`src/rtl/mv_fifo.sv`:
```
// mv_fifo: DEPTH-entry first-word-fall-through FIFO of packed (h, v) motion vectors.
// Optional build-time macro MV_CLAMP_EN saturates each component to +/-MV_LIMIT on write.
module mv_fifo #(
  parameter int COMP_W   = 4,
  parameter int DEPTH    = 4,
  parameter int MV_LIMIT = 7
) (
  input  logic                     CLK,
  input  logic                     RST_ASYNC_N,
  input  logic                     FLUSH,
  input  logic                     IN_VALID,
  output logic                     IN_READY,
  input  logic [2*COMP_W-1:0]      IN_MV,
  output logic                     OUT_VALID,
  input  logic                     OUT_READY,
  output logic [2*COMP_W-1:0]      OUT_MV,
  output logic signed [COMP_W-1:0] OUT_MV_H,
  output logic signed [COMP_W-1:0] OUT_MV_V,
  output logic [$clog2(DEPTH):0]   COUNT,
  output logic                     CLAMP_HIT
);

  localparam int AW = $clog2(DEPTH);
  localparam int CW = AW + 1;
  localparam int MW = 2 * COMP_W;
  localparam logic [CW-1:0] FULL_CNT = CW'(DEPTH);

  logic [MW-1:0] mem [DEPTH];
  logic [AW-1:0] wr_ptr;
  logic [AW-1:0] rd_ptr;
  logic [CW-1:0] count;
  logic [MW-1:0] wr_data;
  logic [MW-1:0] head;
  logic          push;
  logic          pop;

  // Handshake flags depend on stored state only, so neither side sees a
  // combinational path from the other side's inputs.
  assign IN_READY  = (count != FULL_CNT);
  assign OUT_VALID = (count != '0);
  assign push      = IN_VALID && IN_READY;
  assign pop       = OUT_VALID && OUT_READY;
  assign COUNT     = count;

  assign head     = OUT_VALID ? mem[rd_ptr] : '0;
  assign OUT_MV   = head;
  assign OUT_MV_H = head[MW-1:COMP_W];
  assign OUT_MV_V = head[COMP_W-1:0];

`ifdef MV_CLAMP_EN
  localparam logic signed [COMP_W-1:0] LIM  = COMP_W'(MV_LIMIT);
  localparam logic signed [COMP_W-1:0] NLIM = -LIM;

  logic signed [COMP_W-1:0] h_in;
  logic signed [COMP_W-1:0] v_in;
  logic signed [COMP_W-1:0] h_sat;
  logic signed [COMP_W-1:0] v_sat;
  logic                     clamp_chg;
  logic                     clamp_hit_q;

  // Components saturate independently; the most negative code lands on -LIM.
  always_comb begin
    h_in  = IN_MV[MW-1:COMP_W];
    v_in  = IN_MV[COMP_W-1:0];
    h_sat = h_in;
    v_sat = v_in;
    if (h_in > LIM)       h_sat = LIM;
    else if (h_in < NLIM) h_sat = NLIM;
    if (v_in > LIM)       v_sat = LIM;
    else if (v_in < NLIM) v_sat = NLIM;
    wr_data   = {h_sat, v_sat};
    clamp_chg = (wr_data != IN_MV);
  end

  always_ff @(posedge CLK or negedge RST_ASYNC_N) begin
    if (!RST_ASYNC_N) begin
      clamp_hit_q <= 1'b0;
    end else begin
      clamp_hit_q <= push && clamp_chg && !FLUSH;
    end
  end

  assign CLAMP_HIT = clamp_hit_q;
`else
  assign wr_data   = IN_MV;
  assign CLAMP_HIT = 1'b0;
`endif

  always_ff @(posedge CLK or negedge RST_ASYNC_N) begin
    if (!RST_ASYNC_N) begin
      for (int unsigned i = 0; i < DEPTH; i++) mem[i] <= '0;
      wr_ptr <= '0;
      rd_ptr <= '0;
      count  <= '0;
    end else if (FLUSH) begin
      for (int unsigned i = 0; i < DEPTH; i++) mem[i] <= '0;
      wr_ptr <= '0;
      rd_ptr <= '0;
      count  <= '0;
    end else begin
      if (push) begin
        mem[wr_ptr] <= wr_data;
        wr_ptr      <= wr_ptr + 1'b1;
      end
      if (pop) begin
        rd_ptr <= rd_ptr + 1'b1;
      end
      case ({push, pop})
        2'b10:   count <= count + 1'b1;
        2'b01:   count <= count - 1'b1;
        default: count <= count;
      endcase
    end
  end

endmodule
```
`config.mk`:
```
export PLATFORM = ihp-sg13g2
export DESIGN_NAME = mv_fifo
export DESIGN_NICKNAME = d
export VERILOG_FILES = /design/src/rtl/mv_fifo.sv
export SDC_FILE = /design/constraint.sdc
export NUM_CORES = 1
export LEC_CHECK = 0
export BUFFER_PORTS_ARGS = -buffer_cell sg13g2_buf_1
export CAP_MARGIN = 20
export CORE_AREA = 18 18 118 121
export DETAILED_ROUTE_END_ITERATION = 12
export DIE_AREA = 0 0 136 139
export GPL_ROUTABILITY_DRIVEN = 1
export PLACE_DENSITY = 0.62
export SKIP_CTS_REPAIR_TIMING = 1
export SLEW_MARGIN = 30
export SYNTH_ARGS = -nofsm -noshare
export SYNTH_HDL_FRONTEND = slang
export SYNTH_SLANG_ARGS = --single-unit
export TNS_END_PERCENT = 10
```
`constraint.sdc`:
```
create_clock -name CLK -period 2.1 [get_ports CLK]
set_clock_uncertainty 0.2 [all_clocks]
set_input_delay 0.21 -clock CLK [delete_from_list [all_inputs] [get_ports CLK]]
set_output_delay 0.21 -clock CLK [all_outputs]
set_load 0.01 [all_outputs]
```
`ihp-sg13g2_excerpts/config.mk`:
```
# Excerpt of ihp-sg13g2/config.mk
# A value set with ?= is a default, which the design's own settings replace.
export DONT_USE_CELLS += \
sg13g2_lgcp_1 \
sg13g2_sighold \
sg13g2_slgcp_1 \
sg13g2_dfrbp_2
export IO_PLACER_V ?= Metal2
export IO_PLACER_H ?= Metal3
export MIN_ROUTING_LAYER    ?= Metal2
export MAX_ROUTING_LAYER    ?= Metal5
```
`ihp-sg13g2_excerpts/tech.lef`:
```
# Excerpt of ihp-sg13g2/lef/sg13g2_tech.lef
LAYER Metal1
  TYPE ROUTING ;
  DIRECTION HORIZONTAL ;
  PITCH 0.42 ;
  WIDTH 0.16 ;
END Metal1
LAYER Metal2
  TYPE ROUTING ;
  DIRECTION VERTICAL ;
  PITCH 0.48 ;
  WIDTH 0.20 ;
END Metal2
LAYER Metal3
  TYPE ROUTING ;
  DIRECTION HORIZONTAL ;
  PITCH 0.42 ;
  WIDTH 0.20 ;
END Metal3
LAYER Metal4
  TYPE ROUTING ;
  DIRECTION VERTICAL ;
  PITCH 0.48 ;
  WIDTH 0.20 ;
END Metal4
LAYER Metal5
  TYPE ROUTING ;
  DIRECTION HORIZONTAL ;
  PITCH 0.42 ;
  WIDTH 0.20 ;
END Metal5
# Excerpt of ihp-sg13g2/lef/sg13g2_stdcell.lef
SITE CoreSite
  CLASS CORE ;
  SIZE 0.48 BY 3.78 ;
END CoreSite
```
`ihp-sg13g2_excerpts/setRC.tcl`:
```
# Excerpt of ihp-sg13g2/setRC.tcl
# kohm/um and pF/um, for estimates until the routed wires are extracted.
set_layer_rc -layer Metal2 -resistance 2.53519E-03 -capacitance 1.69121E-04
set_layer_rc -layer Metal3 -resistance 1.54329E-03 -capacitance 1.82832E-04
set_layer_rc -layer Metal4 -resistance 6.31424E-04 -capacitance 1.66454E-04
set_layer_rc -layer Metal5 -resistance 6.84051E-04 -capacitance 8.57431E-05
set_wire_rc -signal -resistance 2.07259E-03 -capacitance 1.73072E-04
set_wire_rc -clock -resistance 2.48603E-03 -capacitance 1.44812E-04
```
`ihp-sg13g2_excerpts/cells.lib`:
```
/* Excerpt of the cell library that the flow read, with its values unchanged. Cells: for some kinds
   of gate, the type with the most instances after synthesis of the first run. Some cells of the
   worst setup path after synthesis of the first run are included. Some of that path's arcs have
   their delay table, with only the index points near the path's slews and loads. Where several
   tables fit an arc's edges, the slowest sets its delay; tables that set no delay on this path are
   left out. Everything else is left out. */
/* ihp-sg13g2/lib/sg13g2_stdcell_typ_1p20V_25C.lib */
library (sg13g2_stdcell_typ_1p20V_25C) {
  delay_model : table_lookup;
  capacitive_load_unit (1,pf);
  leakage_power_unit : "1pW";
  time_unit : "1ns";
  voltage_unit : "1V";
  nom_temperature : 25;
  nom_voltage : 1.2;
  operating_conditions (sg13g2_stdcell_typ_1p20V_25C) {
    process : 1;
    temperature : 25;
    voltage : 1.2;
  }
  lu_table_template (TIMING_DELAY_7x7ds1) {
    variable_1 : input_net_transition;
    variable_2 : total_output_net_capacitance;
  }
  cell (sg13g2_a21oi_1) {
    area : 9.072;
    cell_leakage_power : 114.477;
    pin (Y) {
      direction : "output";
      function : "!((A1*A2)+B1)";
    }
    pin (A1) {
      direction : "input";
      capacitance : 0.00301392;
    }
    pin (A2) {
      direction : "input";
      capacitance : 0.00304949;
    }
    pin (B1) {
      direction : "input";
      capacitance : 0.00287829;
    }
  }
  cell (sg13g2_and2_2) {
    area : 10.8864;
    pin (X) {
      direction : "output";
      function : "(A*B)";
      timing () {
        related_pin : "B";
        timing_sense : positive_unate;
        timing_type : combinational;
        cell_fall (TIMING_DELAY_7x7ds1) {
          index_1 ("0.0186, 0.0966, 0.174");
          index_2 ("0.001, 0.0468");
          values ( \
            "0.074497, 0.139171", \
            "0.114146, 0.179688", \
            "0.142229, 0.209803" \
          );
        }
      }
    }
    pin (A) {
      direction : "input";
      capacitance : 0.00253864;
    }
    pin (B) {
      direction : "input";
      capacitance : 0.00255322;
    }
  }
  cell (sg13g2_buf_1) {
    area : 7.2576;
    cell_leakage_power : 110.317;
    pin (X) {
      direction : "output";
      function : "A";
    }
    pin (A) {
      direction : "input";
      capacitance : 0.00226339;
    }
  }
  cell (sg13g2_buf_8) {
    area : 23.5872;
    pin (X) {
      direction : "output";
      function : "A";
      timing () {
        related_pin : "A";
        timing_sense : positive_unate;
        timing_type : combinational;
        cell_rise (TIMING_DELAY_7x7ds1) {
          index_1 ("0.0186, 0.0966, 0.174");
          index_2 ("0.001, 0.1872, 0.312");
          values ( \
            "0.0558704, 0.128711, 0.172578", \
            "0.0936785, 0.167695, 0.211413", \
            "0.118276, 0.194256, 0.23788" \
          );
        }
      }
    }
    pin (A) {
      direction : "input";
      capacitance : 0.00856578;
    }
  }
  cell (sg13g2_dfrbpq_1) {
    area : 48.9888;
    cell_leakage_power : 510.516;
    pin (Q) {
      direction : "output";
      function : "IQ";
      timing () {
        related_pin : "CLK";
        timing_sense : non_unate;
        timing_type : rising_edge;
        cell_rise (TIMING_DELAY_7x7ds1) {
          index_1 ("0.0186, 0.0966");
          index_2 ("0.001, 0.0234");
          values ( \
            "0.156312, 0.221556", \
            "0.193883, 0.259702" \
          );
        }
      }
    }
    pin (CLK) {
      direction : "input";
      capacitance : 0.00276968;
    }
    pin (D) {
      direction : "input";
      capacitance : 0.00141962;
    }
    pin (RESET_B) {
      direction : "input";
      capacitance : 0.00508666;
    }
    ff (IQ,IQN) {
      clear : "RESET_B'";
      clocked_on : "CLK";
      next_state : "D";
    }
  }
  cell (sg13g2_mux2_1) {
    area : 18.144;
    pin (X) {
      direction : "output";
      function : "(!S*A0)+(S*A1)";
      timing () {
        related_pin : "S";
        timing_sense : negative_unate;
        timing_type : combinational;
        when : "(A0 * !A1)";
        cell_fall (TIMING_DELAY_7x7ds1) {
          index_1 ("0.3294, 0.6408, 1.263");
          index_2 ("0.001, 0.0234");
          values ( \
            "0.223782, 0.289763", \
            "0.268417, 0.334422", \
            "0.330238, 0.396961" \
          );
        }
      }
    }
    pin (A0) {
      direction : "input";
      capacitance : 0.00278055;
    }
    pin (A1) {
      direction : "input";
      capacitance : 0.00288461;
    }
    pin (S) {
      direction : "input";
      capacitance : 0.00505031;
    }
  }
  cell (sg13g2_nand2_1) {
    area : 7.2576;
    cell_leakage_power : 81.2456;
    pin (Y) {
      direction : "output";
      function : "!(A*B)";
    }
    pin (A) {
      direction : "input";
      capacitance : 0.00288593;
    }
    pin (B) {
      direction : "input";
      capacitance : 0.00297812;
    }
  }
  cell (sg13g2_nor2_2) {
    area : 10.8864;
    pin (Y) {
      direction : "output";
      function : "!(A+B)";
      timing () {
        related_pin : "A";
        timing_sense : negative_unate;
        timing_type : combinational;
        cell_fall (TIMING_DELAY_7x7ds1) {
          index_1 ("0.0186, 0.0966");
          index_2 ("0.001, 0.0234");
          values ( \
            "0.0236448, 0.0508169", \
            "0.0488899, 0.091966" \
          );
        }
      }
    }
    pin (A) {
      direction : "input";
      capacitance : 0.00580332;
    }
    pin (B) {
      direction : "input";
      capacitance : 0.00560432;
    }
  }
  cell (sg13g2_nor2b_1) {
    area : 9.072;
    cell_leakage_power : 130.258;
    pin (Y) {
      direction : "output";
      function : "!(A+!B_N)";
    }
    pin (A) {
      direction : "input";
      capacitance : 0.00292348;
    }
    pin (B_N) {
      direction : "input";
      capacitance : 0.00226593;
    }
  }
  cell (sg13g2_nor4_2) {
    area : 21.7728;
    pin (Y) {
      direction : "output";
      function : "!(A+B+C+D)";
      timing () {
        related_pin : "D";
        timing_sense : negative_unate;
        timing_type : combinational;
        cell_rise (TIMING_DELAY_7x7ds1) {
          index_1 ("0.0186, 0.0966, 0.174");
          index_2 ("0.001, 0.0468");
          values ( \
            "0.0622659, 0.339914", \
            "0.0865372, 0.365531", \
            "0.10441, 0.392836" \
          );
        }
      }
    }
    pin (A) {
      direction : "input";
      capacitance : 0.00575888;
    }
    pin (B) {
      direction : "input";
      capacitance : 0.00571716;
    }
    pin (C) {
      direction : "input";
      capacitance : 0.00567206;
    }
    pin (D) {
      direction : "input";
      capacitance : 0.00553397;
    }
  }
}
```
* Word level (Yosys, flattened, before mapping)
Cells that the tools add are included.
** Operators by class
- Add/subtract/negate cells :: 4
- Mux-type cells :: 15
- Equality and inequality tests :: 3
- Reductions and logical operators :: 7
- Order comparisons :: 3
- Bitwise gates (word level) :: 2
** Operators by type and width (number)
- 32-bit two-way mux :: 2
- 32-bit bitwise mux :: 1
- 8-bit two-way mux :: 4
- 8-bit binary-select mux with 2-bit select :: 1
- 8-bit demux with 2-bit select :: 1
- 2-bit two-way mux :: 4
- 3-bit greater-or-equal comparator (second input constant) :: 2
- 2-bit NOT with 3-bit output :: 2
- 3-bit one-hot mux with 2 select lines :: 1
- 3-bit nonzero test :: 2
- 2-bit by 1-bit adder with 2-bit output (second input constant) :: 2
- 2-bit nonzero test :: 2
- 3-bit by 1-bit adder with 3-bit output (second input constant) :: 1
- 1-bit logical AND :: 3
- 3-bit by 1-bit less-than comparator with 1-bit output (second input constant) :: 1
- 3-bit two-way mux :: 1
- 3-bit inequality test (second input constant) :: 1
- 3-bit by 1-bit subtractor with 3-bit output (second input constant) :: 1
- 2-bit by 1-bit == test with 1-bit output (second input constant) :: 1
- 2-bit == test (second input constant) :: 1
** Storage, ports and cells
- Input bits :: 13
- Flip-flop bits (word level) :: 39
- Logic and storage cells :: 41

* Longest topological paths before layout
Gate-level depths: netlist of the first run.
- Word-level depth :: 8
- Mapped depth :: 6

* Least setup slack after synthesis of the first run
Ideal clock, no wire load.
- Kind :: flip-flop to flip-flop
- Start :: reg count[0], in the netlist COUNT[0]
- End :: reg mem[24] (netlist bit)
- Buffers on the path :: 1
- Data arrival time :: 1.006 ns
- Stages on the path, launching flop included :: 6
- Data required time :: 1.778 ns
- Setup slack :: 0.772 ns
- Library setup time :: 0.122 ns
- Cells stage by stage :: dfrbpq_1 -> buf_8 -> nor2_2 -> and2_2 -> nor4_2 -> mux2_1
** On the way
- Word-level cells in the longest chain between the ends :: 3
** Ends and longest elaborated chain
- from (decl) :: line 31 : logic [CW-1:0] count;
- from (signal assigned) :: line 109 : 2'b10: count <= count + 1'b1;
- from (signal assigned) :: line 110 : 2'b01: count <= count - 1'b1;
- from (signal assigned) :: line 111 : default: count <= count;
- 3-bit inequality test :: line 39 : assign IN_READY = (count != FULL_CNT);
- 1-bit logical AND :: line 41 : assign push = IN_VALID && IN_READY;
- 2-bit nonzero test (no source line)
- to (signal, indexed assignment) :: line 102 : mem[wr_ptr] <= wr_data;
- to (decl) :: line 28 : logic [MW-1:0] mem [DEPTH];
Every way passes these cells.
A chain may end at the register's enable or synchronous reset.

* Final worst setup path of the first run
- Start :: reg rd_ptr[0]
- End :: out OUT_MV_H[2]
** On the way
- Word-level cells in the longest chain between the ends :: 5
** Ends and longest elaborated chain
- from (decl) :: line 30 : logic [AW-1:0] rd_ptr;
- from (signal assigned) :: line 106 : rd_ptr <= rd_ptr + 1'b1;
- 2-bit NOT with 3-bit output (not written as such) :: line 45 : assign head = OUT_VALID ? mem[rd_ptr] : '0;
- 8-bit binary-select mux with 2-bit select :: line 45
- 8-bit two-way mux (not written as such) (2 in a row) :: line 45
- 8-bit two-way mux :: line 45
- to (decl) :: line 17 : output logic signed [COMP_W-1:0] OUT_MV_H,
Every way passes these cells. The select of a mux whose other input is x is not followed.

* Cells and area after synthesis of the first run, for the excerpt's cell types
** Cells by type
- nand2_1 :: number 44, area 319.3 sq um
- dfrbpq_1 :: number 39, area 1910.6 sq um
- a21oi_1 :: number 31, area 281.2 sq um
- buf_1 :: number 21, area 152.4 sq um
- nor2b_1 :: number 17, area 154.2 sq um
- mux2_1 :: number 9, area 163.3 sq um
- buf_8 :: number 1, area 23.6 sq um
- nor4_2 :: number 1, area 21.8 sq um
- and2_2 :: number 1, area 10.9 sq um
- nor2_2 :: number 1, area 10.9 sq um
- other types (18) :: number 58, area 798.3 sq um
- total :: number 223, area 3846.5 sq um

* Cell delays on the worst setup path before layout of the first run
Ideal clock, no wire load.
** Start of the path
- Kind :: flip-flop to flip-flop
- Launch clock arrival :: 0.0000 ns
** Arc by arc
- dfrbpq_1 :: pins CLK->Q, edge in and out rise->rise, slew at the input 0.0000 ns, fanout 2, load capacitance 0.0187 pF, arc delay 0.1988 ns, arrival at the output 0.1988 ns
- buf_8 :: pins A->X, edge in and out rise->rise, slew at the input 0.0851 ns, fanout 10, load capacitance 0.0310 pF, arc delay 0.1000 ns, arrival at the output 0.2988 ns
- nor2_2 :: pins A->Y, edge in and out rise->fall, slew at the input 0.0317 ns, fanout 6, load capacitance 0.0170 pF, arc delay 0.0493 ns, arrival at the output 0.3481 ns
- and2_2 :: pins B->X, edge in and out fall->fall, slew at the input 0.0578 ns, fanout 4, load capacitance 0.0146 pF, arc delay 0.1137 ns, arrival at the output 0.4618 ns
- nor4_2 :: pins D->Y, edge in and out fall->rise, slew at the input 0.0388 ns, fanout 8, load capacitance 0.0408 pF, arc delay 0.3100 ns, arrival at the output 0.7718 ns
- mux2_1 :: pins S->X, edge in and out rise->fall, slew at the input 0.3955 ns, fanout 1, load capacitance 0.0014 pF, arc delay 0.2345 ns, arrival at the output 1.0063 ns
** End of the path
- Data arrival time :: 1.0063 ns
- Data required time :: 1.7779 ns
- Setup slack :: 0.7716 ns

==> metrics.yaml, run 1 <==
status: "finished, final reports clean"
arrival_ps: 1300
antenna_found_initial: 0
cp-end-kind: "output port"
dieArea_mm2: 0.0189
grt_pass1_wl_um: 10900
place_inst: 254
drv_fanout: 0
syn_area_mm2: 0.00385
cts_made_buffers: 9
power_leakage_nw: 374
vdd_drop_max_mv: 3.08
dpl_worst_slack_ps: 497
track_usage_pct: 5.29
final_area_mm2: 0.00431
synth-seq-cells: 39
vias: 1611
cts_tree: "done"
clk_latency_ps: 230
max_stage_delay_ps: 390
setup_viol: 0
fin_ws_ps: 389
rsz0062_at_grt: "no"
syn_inst: 223
wirelength_um: 6810
cp_slowest_cell: "dfrbpq_1"
wl_per_cell_um: 25.0
drv_slew: 0
ys_warn_count: 1
io_pins: 35
yosysTopAreaCell: "dfrbpq_1"
instances_no_fill: 272
dr_wl_metal3_um: 2920
grt_max_degree: 9
critPathMaxFanout: 7
syn_area_per_cell_um2: 17.2
pwr-share-seq_pct: 68.7
drv_cap: 0
nNetsFinal: 286
taps: 0
place_congestion: 0.464
grt_pass1_vias: 1634
syn_to_final_growth_pct: 12.2
slew_headroom_pct: 74.7
path_cells: "buf_1 > mux4_1 > and2_1 > buf_1"
fmax_ghz: 0.584
core_mm2: 0.0101
tightest_slew_ps: 635
crit_top_cell: "buf_1"
synthesis.nets: 236
synth_cell_types: 28
synth_area_leaders: "dfrbpq_1, nand2_1, mux4_1"
crit_family: "flip-flops"
pwr-share-clk_pct: 21.5
drt-initial-drc-count: 80
start_kind: "flip-flop"
die_h_um: 139
cts.path.max_buffers: 2
p_total_mw: 1.53
port_buffers: 33
path_class: "flip-flop to output port"
drc: 0
final_layout_size_suffix_gt1_share_pct: 4.78
register_area_mm2: 0.00191
path_clk_slew_ps: 40
cts_sinks: 39
yosys.area.top_type_share_pct: 49.7
combPwrFrac_pct: 9.8
p_sw_uw: 254
post-route-period-util_pct: 81.5
synth-seq-area-share_pct: 49.7
p_per_area_mw_per_mm2: 354
firstDrtPassIters: 4
crit_buf_inv: 2
worstHoldPathType: "input port to flip-flop"
cts_root_buf: "buf_4"
critPathRequiredTime_ps: 1690
multi_input_area_mm2: 0.00171
wl_metal2_um: 3850
ant_nets: 0
tns_ps: 0
fin_crit_ps: 1710
grt-ovfl-total: 0
antennaDiodeCount: 0
wl_metal4_um: 36
hold_violations: 0
p_sw_share_pct: 16.6
num_rows: 27
n_fill_cell: 648
cell_internal_pwr_mw: 1.27
placed_cell_area_mm2: 0.00405
start_util_pct: 37.9
dp_hpwl_um: 5140
htreeDepth: 3
die_w_um: 136
ys.flop_type: "dfrbpq_1"
viasPerCell: 5.92
cell families (layout without fill, tap and decap cells):
family | after synthesis | after routing | share of synthesized area, %
AOI/OAI and AO/OA | 37 | 37 | 9.06
xor gates and xnor gates | 2 | 2 | 0.755
buffers and inverters | 27 | 76 | 5.61
DFF | 39 | 39 | 49.7
muxes | 17 | 17 | 12.2
other | 1 | 1 | 0.189
and+or+nand+nor | 100 | 100 | 22.5
layout make-up:
type                    count  area share (%)
multi-input cells         156            39.7
repair buffers             63            12.3
clock buffers               9            3.03
inverters                   3           0.378
clock inverters             1           0.126
flip-flops and latches     39            44.3
tie cells                   1           0.168
synthesized netlist by cell type, drive strengths merged, types with 3 or more instances:
| cell type | n |
|---|---|
| nand3 | 3 |
| nand2b | 8 |
| o21ai | 3 |
| buf | 24 |
| mux2 | 9 |
| nor2b | 17 |
| mux4 | 8 |
| nand3b | 4 |
| a21oi | 31 |
| nor4 | 3 |
| inv | 3 |
| dfrbpq | 39 |
| and2 | 9 |
| nor2 | 6 |
| nand2 | 44 |
worst paths after layout:
kind,startpoint,end,slack [ps],cells past startpoint
worst max-delay path,rd_ptr[0],OUT_MV_H[2],390,4
worst min-delay path,IN_MV[1],mem[9],5,3
worst max register to register,COUNT[1],mem[25],520,4
worst min register to register,mem[23],mem[23],100,2
max in group asynchronous,RST_ASYNC_N,mem[31],1150,3
min in group asynchronous,RST_ASYNC_N,wr_ptr[0],60,1
flip-flops by register name (all words and copies together) (netlist names):
register and flops:
mem 32, COUNT 3, rd_ptr 2, wr_ptr 2
power by group through the flow:
stage          combinational [mW]  clock, mW  sequential [mW]
3_3_place_gp                0.142          0             1.06
6_report                    0.150      0.328             1.05
2_1_floorplan               0.106          0             1.06
5_1_grt                     0.165      0.364             1.05
3_5_place_dp                0.143          0             1.06
4_1_cts                     0.143      0.334             1.05
tightest hold or removal path: cells and delay by family:
family          cells  cell delay (ps)
buf+inv             1               90
compound gates      1               50
simple gates        1               50
routing by layer:
layer,share of wire (%),global-route usage (%),vias to the layer above
Metal5,0,0,-
Metal4,0.53,0,0
Metal3,43,7.94,10
Metal2,57,13.8,725
Metal1,-,-,876
cell usage in the layout (no fill, tap or decap), types with 5 or more instances in the layout:
cell type       n
buf_1          54
nand2_1        44
dfrbpq_1       39
a21oi_1        31
nor2b_1        17
mux2_1          9
buf_4           9
mux4_1          8
and2_1          8
nand2b_1        8
dlygate4sd3_1   8
nor2_1          5
through the flow:
| stage | hold WS [ps] | utilization (%) |
|---|---|---|
| global placement | 87.7 | 39.9 |
| finish | 4.63 | 42.5 |
| CTS | -17.0 | 41.3 |
| floorplan | 77.2 | - |
| detailed placement | 92.0 | 39.9 |
| global route | 7.46 | 42.5 |
No activity file was read; power rests on OpenSTA's default activity.
==> inputs of run 2 (changes only) <==
--- a/config.mk
+++ b/config.mk
@@ -5,13 +5,14 @@
 export SDC_FILE = /design/constraint.sdc
 export NUM_CORES = 1
 export LEC_CHECK = 0
+export ABC_AREA = 1
 export BUFFER_PORTS_ARGS = -buffer_cell sg13g2_buf_1
 export CAP_MARGIN = 20
-export CORE_AREA = 18 18 118 121
+export CORE_AREA = 18 18 114 117
 export DETAILED_ROUTE_END_ITERATION = 12
-export DIE_AREA = 0 0 136 139
+export DIE_AREA = 0 0 132 135
 export GPL_ROUTABILITY_DRIVEN = 1
-export PLACE_DENSITY = 0.62
+export PLACE_DENSITY = 0.63
 export SKIP_CTS_REPAIR_TIMING = 1
 export SLEW_MARGIN = 30
 export SYNTH_ARGS = -nofsm -noshare
==> constraint.sdc (replaced) <==
create_clock -name CLK -period 1.59 [get_ports CLK]
set_clock_uncertainty 0.2 [all_clocks]
set_input_delay 0.159 -clock CLK [delete_from_list [all_inputs] [get_ports CLK]]
set_output_delay 0.159 -clock CLK [all_outputs]
set_load 0.01 [all_outputs]
==> run 2 against run 1 <==
  * The flow now finishes with violations (hold timing)
  * Total power grew 62%
  * Non-clock buffer count shrank 7
  * Cell count grew 8.1%
  * Register-to-register slack worse by 330 ps
  * Flip-flop and latch count unchanged
  * Worst setup slack got worse by 230 ps
  * Global-route usage up 0.35 points
  * Critical path type unchanged
==> metrics.yaml, run 2 <==
final_common_cell: "o21ai_1"
synthesis.nets: 256
die_w_um: 132
htreeDepth: 3
wl_metal4_um: 170
instances_no_fill: 294
fin_crit_ps: 1430
final_layout_size_suffix_gt1_share_pct: 10.2
synthTopCellsByCount: "o21ai_1, nand2_1, dfrbpq_1"
fmax_ghz: 0.701
vias: 1693
synth_cell_types: 20
multi_input_area_mm2: 0.00138
p_per_area_mw_per_mm2: 608
register_area_mm2: 0.00191
drt-initial-drc-count: 119
syn_inst: 243
failed_checks: "hold timing"
yosysMostFrequentCell: "o21ai_1"
start_kind: "flip-flop"
hold_violations: 2
cts_root_buf: "buf_4"
nNetsFinal: 308
cts_made_buffers: 9
ant_nets: 0
clk_latency_ps: 220
wl_per_cell_um: 22.9
vdd_drop_max_mv: 4.93
cp-startpoint: "COUNT[0]"
yosys.area.top_type_share_pct: 53.2
start_util_pct: 39.8
worstHoldPathType: "input port to flip-flop"
dieArea_mm2: 0.0178
ys_warn_count: 1
worstHoldStart: "FLUSH"
wl_metal2_um: 3370
max_stage_delay_ps: 210
setup_viol: 0
syn_area_per_cell_um2: 14.8
place_inst: 279
dp_hpwl_um: 5350
grt-ovfl-total: 0
grt_pass1_wl_um: 10900
drv_fanout: 0
ys.flop_type: "dfrbpq_1"
core_mm2: 0.00903
viasPerCell: 5.76
slew_headroom_pct: 90.6
cts_sinks: 39
grt_pass1_vias: 1787
critPathRequiredTime_ps: 1230
final_util_pct: 45.2
io_pins: 35
cts_tree: "done"
status: "finished with violations"
antennaDiodeCount: 0
taps: 0
hold_slack_ps: -1.94
layout_common_cells: "o21ai_1, buf_1, nand2_1"
critPathMaxFanout: 8
cp_slowest_cell: "dfrbpq_1"
post-route-period-util_pct: 89.8
path_cells: "nor2_2 > nand2_2 > inv_1 > a21oi_1 > buf_1"
yosysTopAreaCell: "dfrbpq_1"
tns_ps: 0
place_congestion: 0.486
grt_max_degree: 9
cts.path.max_buffers: 2
firstDrtPassIters: 4
port_buffers: 33
synth_area_leaders: "dfrbpq_1, o21ai_1, nand2_1"
num_rows: 25
synth-seq-cells: 39
syn_area_mm2: 0.00359
r2r_start: "COUNT[0]"
syn_to_final_growth_pct: 13.5
power_leakage_nw: 325
path_class: "flip-flop to output port"
die_h_um: 135
top_register: "mem"
antenna_found_initial: 0
cp-end-kind: "output port"
drv_slew: 0
highest_layer: "Metal5"
wirelength_um: 6750
dr_wl_metal3_um: 3180
synth-seq-area-share_pct: 53.2
arrival_ps: 1070
rsz0062_at_grt: "no"
path_clk_slew_ps: 40
tightest_slew_ps: 236
drc: 0
largest_reg_flops: 32
drv_cap: 0
n_fill_cell: 561
track_usage_pct: 5.63
[run 2: changes by cell type in the layout (fill, tap and decap cells not counted), sizes merged, moves of 4 or more]
cell    previous run  this run
and2               9         0
buf               64        60
inv                4        33
mux2               9         0
mux4               8         0
nand3b             4         0
nor2               6        12
nor2b             17         1
o21ai              3        50
[run 2: cell families after synthesis]
kind of cell           synth area share (%)
other                                 0.202
flip-flops                             53.2
AND/OR/NAND/NOR                        17.9
buffers and inverters                  8.08
XOR/XNOR                              0.404
AO/OA/AOI/OAI                          20.2
[run 2: worst paths after layout]
kind	endpoint	slack, ps	depth (start not counted)
worst max-delay path	OUT_MV_H[3]	160	5
worst min-delay path	rd_ptr[0]	-2	2
worst max register to register	mem[3]	190	10
worst min register to register	mem[0]	100	2
max in group asynchronous	mem[26]	780	3
min in group asynchronous	mem[15]	10	1
[run 2: critical path: cells and delay by family, from the launching register on]
kind	cells	cell delay [ps]
compound gates	1	100
simple gates	2	250
buf+inv	2	290
flops	1	210
[run 2: power breakdown]
part / internal, mW / total [mW] / switching (mW)
Combinational: 0.195 / 0.574 / 0.379
Sequential: 1.44 / 1.48 / 0.0392
Clock: 0.209 / 0.426 / 0.216
Total: 1.84 / 2.48 / 0.635
[run 2: layer usage]
metal	global-route usage, %	vias up
Metal3	9.30	33
Metal4	0	2
Metal5	0	-
Metal1	-	913
Metal2	13.9	745
[run 2: layout make-up]
class | instances | share of cell area, %
Clock inverter | 1 | 0.134
Multi-Input combinational cell | 156 | 33.9
Tie cell | 1 | 0.178
Timing Repair Buffer | 56 | 11.3
Sequential cell | 39 | 46.9
Clock buffer | 9 | 3.20
Inverter | 32 | 4.45
[run 2: per-stage QoR]
stage / setup slack, ps / power, mW / instance area, µm²
finish: 163 / 2.48 / 4080
global route: 7.15 / 2.62 / 4080
CTS: 90.1 / 2.49 / 3990
detailed placement: 225 / 2.06 / 3850
global placement: 210 / 2.06 / 3850
floorplan: 393 / 1.86 / 3590
==> inputs of run 3 (changes only) <==
--- a/config.mk
+++ b/config.mk
@@ -8,9 +8,9 @@
 export ABC_AREA = 1
 export BUFFER_PORTS_ARGS = -buffer_cell sg13g2_buf_1
 export CAP_MARGIN = 20
-export CORE_AREA = 18 18 114 117
+export CORE_AREA = 18 18 110 122
 export DETAILED_ROUTE_END_ITERATION = 12
-export DIE_AREA = 0 0 132 135
+export DIE_AREA = 0 0 128 140
 export GPL_ROUTABILITY_DRIVEN = 1
 export PLACE_DENSITY = 0.63
 export SKIP_CTS_REPAIR_TIMING = 1
==> run 3 against run 2 <==
  * The run still ends with hold timing unresolved
  * Clock power is 0.9% lower
  * Worst setup slack worse by 16 ps
  * Cell count did not move
  * Total power is 0.20% higher
  * Wire length increased by 7.8%
  * Register-to-register slack gained 30 ps
  * Sequential power about the same
  * Core utilization fell by 1.4 points
  * Critical path depth grew 1
  * Flip-flop and latch count did not move
  * Hold slack got worse by 3.7 ps
  * Critical path type unchanged
  * Largest cell class unchanged
  * Highest routed layer unchanged
==> metrics.yaml, run 3 (same netlist as run 2, synthesis figures left out) <==
status: "finished with violations"
failed_checks: "hold timing"
max_stage_delay_ps: 180
path_class: "flip-flop to output port"
metal2_usage_pct: 16.2
core_mm2: 0.00936
slew_headroom_pct: 87.1
final_util_pct: 43.7
layout_common_cells: "o21ai_1, buf_1, nand2_1"
dieArea_mm2: 0.0179
drv_fanout: 0
critPathMaxFanout: 6
cts.path.max_buffers: 2
io_pins: 35
grt_pass1_wl_um: 11800
rsz0062_at_grt: "no"
crit_buf_inv: 4
cp.depth: 6
wirelength_um: 7280
grt_use_metal4_pct: 0.261
cts_made_buffers: 9
clk_latency_ps: 220
cp_slowest_cell: "dfrbpq_1"
hold_slack_ps: -5.68
worstHoldStart: "IN_MV[2]"
start_util_pct: 38.4
cts_tree: "done"
final_common_cell: "o21ai_1"
tns_ps: 0
grt_pass1_vias: 1797
top_register: "mem"
num_rows: 27
track_usage_pct: 6.14
taps: 0
dpl_worst_slack_ps: 200
hold-path-cell-count: 3
wl_per_cell_um: 24.7
syn_to_final_growth_pct: 13.9
die_w_um: 128
arrival_ps: 1080
tightest_slew_ps: 324
cp-startpoint: "rd_ptr[0]"
crit_top_cell: "buf_1"
metal3_usage_pct: 8.94
fin_ws_ps: 147
start_kind: "flip-flop"
htreeDepth: 3
post-route-period-util_pct: 90.8
vias: 1778
cts_root_buf: "buf_4"
port_buffers: 33
ff2ff_path_depth: 10
nNetsFinal: 308
power_leakage_nw: 344
fmax_ghz: 0.693
dp_hpwl_um: 5490
critPathRequiredTime_ps: 1230
place_congestion: 0.471
antenna_found_initial: 0
grt-ovfl-total: 0
drc: 0
largest_reg_flops: 32
firstDrtPassIters: 6
ant_nets: 0
antennaDiodeCount: 0
drv_slew: 0
crit_family: "buffers and inverters"
vdd_drop_max_mv: 4.88
viasPerCell: 6.05
hold_violations: 4
worstHoldPathType: "input port to flip-flop"
drv_cap: 0
drt-initial-drc-count: 153
final_layout_size_suffix_gt1_share_pct: 10.2
r2r_setup_slack_ps: 220
cts_sinks: 39
grt_max_degree: 9
setup_viol: 0
fin_crit_ps: 1440
path_cells: "inv_1 > buf_1 > buf_1 > o21ai_1 > a21oi_1 > buf_1"
cp-end-kind: "output port"
busiest_layer: "Metal2"
path_clk_slew_ps: 40
die_h_um: 140
p_per_area_mw_per_mm2: 607
r2r_start: "COUNT[1]"
## run 3: cell types whose count changed in the layout (fill, tap and decap cells not counted)
| cell | before | now |
|---|---|---|
| buf_2 | 4 | 3 |
| buf_8 | 0 | 1 |
## run 3: per-stage QoR
stage	instances	total power, mW	cell area (µm²)
2_1_floorplan	243	1.86	3590
3_3_place_gp	279	2.07	3870
3_5_place_dp	279	2.07	3870
4_1_cts	289	2.49	4010
5_1_grt	294	2.62	4090
6_report	294	2.48	4090
## run 3: cell type report
type / count / area [µm²]
inverters: 32 / 181
tie cells: 1 / 7.26
fillers: 591 / 5270
multi-input cells: 156 / 1380
clock buffers: 9 / 131
repair buffers: 56 / 474
flip-flops and latches: 39 / 1910
clock inverters: 1 / 5.44
## run 3: worst register-to-register path, stage by stage (launching register included)
cell and delay [ps]:
dfrbpq_1 210, nor2_2 150, nand2_2 80, nand2_2 70, nor2_2 60, inv_4 30
nor2_2 30, nor2_2 140, buf_2 140, nand2_1 60, o21ai_1 40
## run 3: layer usage
metal,vias to the layer above,wire length (µm)
Metal4,4,291
Metal2,808,3970
Metal3,49,2980
Metal5,-,30
Metal1,917,-
## run 3: final timing paths
| path | end |
|---|---|
| max in group asynchronous | mem[31] |
| worst min register to register | mem[2] |
| worst max register to register | mem[7] |
| min in group asynchronous | mem[0] |
| worst max-delay path | OUT_MV_H[2] |
| worst min-delay path | mem[10] |
## run 3: where the power goes
part,total [mW],switching [mW],internal [mW]
Combinational,0.583,0.388,0.195
Sequential,1.48,0.0388,1.44
Clock,0.422,0.212,0.209
